--- src/rtl/serial_data_port_pkg.sv ---
// rtl/serial_data_port_pkg.sv - shared state encoding and beat-count helpers for serial_data_port
package serial_data_port_pkg;

  typedef enum logic [1:0] {
    SDP_IDLE  = 2'd0,
    SDP_SHIFT = 2'd1,
    SDP_DONE  = 2'd2
  } sdp_state_t;

  function automatic int beats_per_reg(input int reg_bits, input int nshift);
    return reg_bits / nshift;
  endfunction

endpackage

--- src/rtl/serial_data_port.sv ---
// rtl/serial_data_port.sv - parallel/serial adapter feeding and collecting the 2-bit serial ALU
module serial_data_port
  import serial_data_port_pkg::*;
#(
  parameter int REG_BITS = 8,
  parameter int NSHIFT   = 2
) (
  input  logic                                     clk,
  input  logic                                     reset,
  input  logic                                     in_valid,
  output logic                                     in_ready,
  input  logic [2*REG_BITS-1:0]                    in_data,
  input  logic                                     in_pair,
  input  logic                                     stall,
  output logic                                     advance,
  output logic [NSHIFT-1:0]                        ser_out,
  input  logic [NSHIFT-1:0]                        ser_in,
  output logic [$clog2(2*REG_BITS/NSHIFT)-1:0]     beat,
  output logic                                     out_valid,
  input  logic                                     out_ready,
  output logic [2*REG_BITS-1:0]                    out_data
);

  localparam int W            = 2 * REG_BITS;
  localparam int BEATS_SINGLE = beats_per_reg(REG_BITS, NSHIFT);
  localparam int BW           = $clog2(2 * BEATS_SINGLE);
  localparam logic [BW-1:0] LAST_PAIR   = BW'(2 * BEATS_SINGLE - 1);
  localparam logic [BW-1:0] LAST_SINGLE = BW'(BEATS_SINGLE - 1);

  sdp_state_t     state, state_next;
  logic [W-1:0]   sr;
  logic           pair;
  logic           load;
  logic           last;

  assign ser_out = sr[NSHIFT-1:0];

  always_ff @(posedge clk) begin
    if (reset) begin
      state <= SDP_IDLE;
      sr    <= '0;
      beat  <= '0;
      pair  <= 1'b0;
    end else begin
      state <= state_next;
      if (load) begin
        sr   <= in_data;
        pair <= in_pair;
        beat <= '0;
      end else if (advance) begin
        // result bits enter at the top while operand bits leave at the bottom
        sr   <= {ser_in, sr[W-1:NSHIFT]};
        beat <= last ? '0 : beat + 1'b1;
      end
    end
  end

  always_comb begin
    state_next = state;
    in_ready   = 1'b0;
    advance    = 1'b0;
    out_valid  = 1'b0;
    out_data   = '0;
    load       = 1'b0;
    last       = (beat == (pair ? LAST_PAIR : LAST_SINGLE));
    case (state)
      SDP_IDLE: begin
        in_ready = 1'b1;
        if (in_valid) begin
          load       = 1'b1;
          state_next = SDP_SHIFT;
        end
      end
      SDP_SHIFT: begin
        advance = !stall;
        if (advance && last) state_next = SDP_DONE;
      end
      SDP_DONE: begin
        out_valid = 1'b1;
        in_ready  = out_ready;
        // a single-width result has only been shifted into the upper half
        out_data  = pair ? sr : {{REG_BITS{1'b0}}, sr[W-1:REG_BITS]};
        if (out_ready) begin
          if (in_valid) begin
            load       = 1'b1;
            state_next = SDP_SHIFT;
          end else begin
            state_next = SDP_IDLE;
          end
        end
      end
      default: state_next = SDP_IDLE;
    endcase
  end

endmodule

--- config.mk ---
export PLATFORM = asap7
export DESIGN_NAME = serial_data_port
export DESIGN_NICKNAME = d
export VERILOG_FILES = /design/src/rtl/serial_data_port_pkg.sv /design/src/rtl/serial_data_port.sv
export SDC_FILE = /design/constraint.sdc
export NUM_CORES = 1
export LEC_CHECK = 0
export BUFFER_PORTS_ARGS = -buffer_cell BUFx2_ASAP7_75t_R
export CAP_MARGIN = 15
export CELL_PAD_IN_SITES_DETAIL_PLACEMENT = 0
export CELL_PAD_IN_SITES_GLOBAL_PLACEMENT = 1
export CORE_UTILIZATION = 30
export CORNER = WC
export CTS_CLUSTER_DIAMETER = 15
export CTS_CLUSTER_SIZE = 10
export DETAILED_ROUTE_END_ITERATION = 12
export PLACE_DENSITY = 0.76
export REMOVE_ABC_BUFFERS = 1
export SKIP_LAST_GASP = 1
export SYNTH_ARGS = -nofsm -noshare
export SYNTH_HDL_FRONTEND = slang
export SYNTH_SLANG_ARGS = --single-unit
--- constraint.sdc ---
# times in ps, capacitances in fF
create_clock -name clk -period 380 [get_ports clk]
set_input_delay 76 -clock clk [delete_from_list [all_inputs] [get_ports clk]]
set_output_delay 76 -clock clk [all_outputs]
set_load 1 [all_outputs]
==> metrics, run 1 <==
global placer's final weighted congestion=0.499; hold_buf cts=0; Clk Latency, worst-skew pair=73 ps; remaining global-route overflow=0; routed len/inst=1.63 um; worst hold path class=in2reg; First-pass DRT Iterations=2; Area Growth Syn to Fin=20.7%; top post-synthesis cells by count=25 x NAND2x1, 22 x DFFHQNx1, 19 x BUFx2, 19 x INVx1, 18 x AND2x2; critical path's top delay family=simple AND/OR/NAND/NOR gates; die area=109 um2; crit-path max cell delay=99 ps; final hold vios=0; Sw Pwr=35.9 uW; WP buf/inv=2; share of cells above drive strength 1=49.5%; vias in the first global route=1581; ys async rst share=0%; Compound-Gate Fraction of Synth Area=27.4%; CP Cell Sequence=BUFx3, OR3x2, NOR2x1, BUFx3; Mapped Area=21.4 um2; CTS max path bufs=2; M3 routed WL=199 um; Seq pwr share=51.6%; routed wl M4=51 um; Syn Inst Count=181; Combinational Power Share=25.9%; Slowest cell on crit path=DFFHQNx1; final instance area=25.8 um2; P per Cell Area=4680 mW/mm2; H-tree depth reported by CTS=1; WL M2=180 um; I/O Pins=48; total track usage=5.28%; Sw Share=29.7%; syn_area_per_cell=0.118 um2; Area contributors post-synth=DFFHQNx1 30%, NAND2x1 10%, AO221x1 9.5%; first-pass GRT wire length=736 um; Layout Nets=243; Avg Vias per Cell=5.79; CTS buffer count=3; outcome=finished, violations left; Setup CP Type=reg2out; core area=67.8 um2; CP Capture Type=output pin; Overall Power=121 uW; Max-Cap Viols=0; Clock power frac=22.5%; drt drc=0; Layout fillers=384; Inserted Diodes=0; Die Height=10.4 um; XOR/XNOR share of the synthesized area=1.50%; min cycle time layout=426 ps; failing checks=setup timing; Pleak=0.327 uW; DIE WIDTH=10.4 um; hpwl dp=348 um; initial core utilization=31.5%; Yosys cell types=23; Slew Viols, Final=0; antenna viol nets, final=0; Std-Cell Rows=30; setup violators final=16; IO Port Bufs=47; sequential area share after synthesis=30.0%; Cell Area, Placed=24.9 um2; cell mode on critical path=BUFx3; crit path max fanout=8; register area=6.42 um2; detailed-route wire length=454 um; Req. time, crit path=304 ps; Final Cycle Share=112%; most numerous cell in the Yosys netlist=NAND2x1; vias=1611; clk sinks=22; CTS tree=built; multi-input logic area=11.8 um2; Tightest Pin Transition=110 ps; Worst-path clk slew=61 ps; largest area contributor in the netlist=DFFHQNx1; Clock Skews=6.70 ps; Iter 0 DRT Violations=21; fmax=2350 MHz; post-synthesis adder-cell area fraction=0%; Synth Warn #=1; largest family of logic cells by synthesized area=compound AO/OA/AOI/OAI gates; Peak VDD IR=0.00111 V; root buf cell=BUFx2; FF+latch count, synth=22; setup slack after layout=-46.1 ps; Fin Setup TNS=-629 ps; Worst Path Arrival=350 ps; Internal=84.7 uW; post-synthesis simple-gate area fraction=26.2%; Main synth FF type=DFFHQNx1; area share of the largest cell type after synthesis=30.0%; pin count of the biggest net entering global routing=32; unrepaired setup endpoints after global routing=true; crit start category=flip-flop; Max-slew headroom=65.7%
==> cell usage in the layout (no fill, tap or decap), drive strengths merged <==
cell type / netlist / routed
NAND2: 25 / 25
AND3: 1 / 1
AND2: 19 / 19
NOR2: 10 / 10
OA21: 4 / 4
XOR2: 1 / 1
OA211: 12 / 12
BUF: 26 / 63
AO21: 3 / 3
OR2: 3 / 3
DFFHQN: 22 / 22
AND4: 2 / 2
OAI21: 1 / 1
AOI21: 14 / 14
INV: 20 / 20
OR3: 3 / 3
AO221: 14 / 14
XNOR2: 1 / 1
==> per-layer routing <==
layer | track usage (%) | share of wire [%]
M3 | 9.63 | 44
M7 | 0 | 0
M6 | 0 | 0
M2 | 11.6 | 40
M4 | 2.79 | 11
M5 | 1.91 | 5.3
==> power by group through the flow <==
stage	Combinational, uW	Clock [uW]	Sequential, uW
floorplan	21.0	0	64.3
global placement	30.5	0	64.6
detailed placement	30.5	0	64.6
CTS	31.3	27.5	62.4
global route	33.3	29.0	62.7
finish	31.3	27.2	62.4
==> worst register-to-register path, stage delays in order (launching register included) <==
cell      delay [ps]
DFFHQNx1          98
INVx1             22
OR3x2             59
BUFx2             52
BUFx6f            40
AO221x1           51
AOI21x1           18
==> state kept, by name, summed over array words and instances, names as in the netlist <==
register  cells
sr           16
state         2
pair          1
beat          3
==> worst paths after layout <==
kind,startpoint,endpoint,slack [ps],depth (start not counted)
max reg2reg,state[1],sr[1],19,6
min,in_data[6],sr[6],28,3
min reg2reg,sr[1],sr[1],116,2
max,state[1],out_data[11],-46,4
==> logic make-up after synthesis <==
| kind of cell | Yosys count |
|---|---|
| DFF | 22 |
| xor gates and xnor gates | 2 |
| AOI/OAI and AO/OA | 48 |
| buffers and inverters | 46 |
| and+or+nand+nor | 63 |
==> area by class of cell <==
cell class / instances / area share, %
inverters: 20 / 3.62
repair buffers: 59 / 17.6
flip-flops and latches: 22 / 24.9
clock buffers: 4 / 1.30
multi-input cells: 113 / 45.9
well taps: 60 / 6.78
==> metrics by stage <==
stage	utilization, %	hold WS, ps	instances	setup WS (ps)
2_1_floorplan	-	67.3	155	27.1
3_3_place_gp	36.8	116	270	15.1
3_5_place_dp	36.8	118	270	12.8
4_1_cts	38.0	26.7	278	-49.2
5_1_grt	38.1	22.4	278	-61.3
6_report	38.1	28.4	278	-46.1
==> what timing repair did <==
action,CTS,global route
gates resized for setup,12,4
setup endpoints to repair,17,23
pin swaps,3,3
setup buffers,4,0
Power figures use the tool's default switching activity.
==> run 2, diff against run 1 <==
- CTS_BUF_LIST: default -> BUFx16f_ASAP7_75t_R
==> run 2 against run 1 <==
  * The run still ends with setup timing unresolved
  * Routed wire length shrank 0.22%
  * Die area is the same
  * Count of clock-buffer cells in the layout shrank 1
  * Register-to-register slack gained 11 ps
  * First-iteration DRC count grew 9.5%
  * Clock skew shrank 4.4 ps
  * Critical path depth is the same
==> metrics, run 2 (synthesis results as in run 1) <==
share of cells above drive strength 1=48.8%; initial core utilization=31.5%; hpwl dp=348 um; Tightest Pin Transition=127 ps; Worst-path clk slew=16 ps; CP Capture Type=output pin; die area=109 um2; crit path max fanout=8; reg2reg end=sr[5]; antenna viol nets, final=0; busiest grt layer=M2; routed len/inst=1.65 um; outcome=finished, violations left; cell mode on critical path=BUFx3; total track usage=5.23%; CP Cell Sequence=BUFx3, OR3x2, NOR2x1, BUFx3; Overall Power=158 uW; hold path startpoint=in_data[4]; Inserted Diodes=0; Final Cycle Share=103%; Req. time, crit path=304 ps; Largest register FFs=16; r2r startpoint=state[1]; final instance area=26.2 um2; worst hold path class=in2reg; vias=1608; unrepaired setup endpoints after global routing=true; CTS tree=built; Std-Cell Rows=30; vias in the first global route=1576; Setup CP Type=reg2out; r2r setup slk=29 ps; CTS buffer count=3; Layout fillers=383; root buf cell=BUFx16f; fmax=2570 MHz; I/O Pins=48; min cycle time layout=390 ps; IO Port Bufs=47; setup violators final=8; Iter 0 DRT Violations=23; crit start category=flip-flop; CTS max path bufs=2; Cell Area, Placed=24.9 um2; DIE WIDTH=10.4 um; Clk Latency, worst-skew pair=51 ps; Avg Vias per Cell=5.85; Worst Path Arrival=314 ps; drt drc=0; core area=67.8 um2; Worst Hold End=sr[4]; H-tree depth reported by CTS=1; P per Cell Area=6020 mW/mm2; pin count of the biggest net entering global routing=32; Peak VDD IR=0.00237 V; Area Growth Syn to Fin=22.6%; hold_buf cts=0; Die Height=10.4 um; Max-Cap Viols=0; Fin Setup TNS=-63.8 ps; most frequent cells in the layout=46 x BUFx2, 25 x NAND2x1, 22 x DFFHQNx1; Max-slew headroom=60.4%; failing checks=setup timing; M3 usage=9.63%; clk sinks=22; final hold vios=0; hold path cells=3; global placer's final weighted congestion=0.499; Slew Viols, Final=0; Layout Nets=240; largest registers=sr (16), beat (3), state (2); setup slack after layout=-9.53 ps; Most flops, register=sr; First-pass DRT Iterations=3; reg2reg path depth=5; first-pass GRT wire length=729 um; crit-path max cell delay=85 ps; remaining global-route overflow=0; commonest non-fill, non-tap cell in the layout=BUFx2; Clock Skews=2.31 ps; Pleak=0.338 uW; detailed-route wire length=453 um; Slowest cell on crit path=DFFHQNx1; M2 Usage GRT=11.5%; M4 Use GR=2.57%
run 2: per-stage QoR:
| step | instances | hold slack, ps | utilization [%] | setup slack (ps) |
|---|---|---|---|---|
| after floorplan | 155 | 67.3 | - | 27.1 |
| after global placement | 270 | 116 | 36.8 | 15.1 |
| after detailed placement | 270 | 118 | 36.8 | 12.8 |
| after CTS | 276 | 63.1 | 38.8 | -11.6 |
| after global routing | 275 | 63.3 | 38.7 | -19.0 |
| final | 275 | 62.9 | 38.7 | -9.53 |
run 2: layout make-up:
class                           instances  area [um2]  area share [%]
Clock inverter                          1      0.0583           0.222
Tap cell                               60        1.75            6.67
Timing Repair Buffer                   56        4.29            16.4
Sequential cell                        22        6.42            24.5
Clock buffer                            3       0.962            3.67
Inverter                               20       0.933            3.56
Multi-Input combinational cell        113        11.8            45.1
run 2: worst max path at each step:
stage	from	endpoint	slack, ps	cells past startpoint
global placement	state[1]	out_data[15]	15	4
finish	state[1]	out_data[11]	-10	4
floorplan	pair	out_data[2]	27	3
detailed placement	state[1]	out_data[11]	13	4
CTS	state[1]	out_data[14]	-12	4
global route	state[1]	out_data[11]	-19	4
run 2: critical path: cells and delay by family, from the launching register on:
kind          cells  cell delay [ps]
flops             1               85
simple gates      2              108
buf+inv           2               68
run 2: report_power, final:
group | internal, uW | switching, uW
clock | 43.3 | 20.6
combinational | 15.4 | 14.9
sequential | 59.6 | 3.72
run 2: repair_timing:
action | 4_1_cts | 5_1_grt
hold endpoints to repair | 0 | 0
setup endpoints to repair | 17 | 18
pin swaps | 2 | 2
gates resized for setup | 13 | 0
setup buffers | 2 | 0
gates cloned | 0 | 0
run 2: routing by layer:
metal  wire length [um]  share of wire (%)
M7                    0                  0
M2                  176                 39
M4                   52                 11
M3                  199                 44
M5                   24                5.3
M6                    0                  0
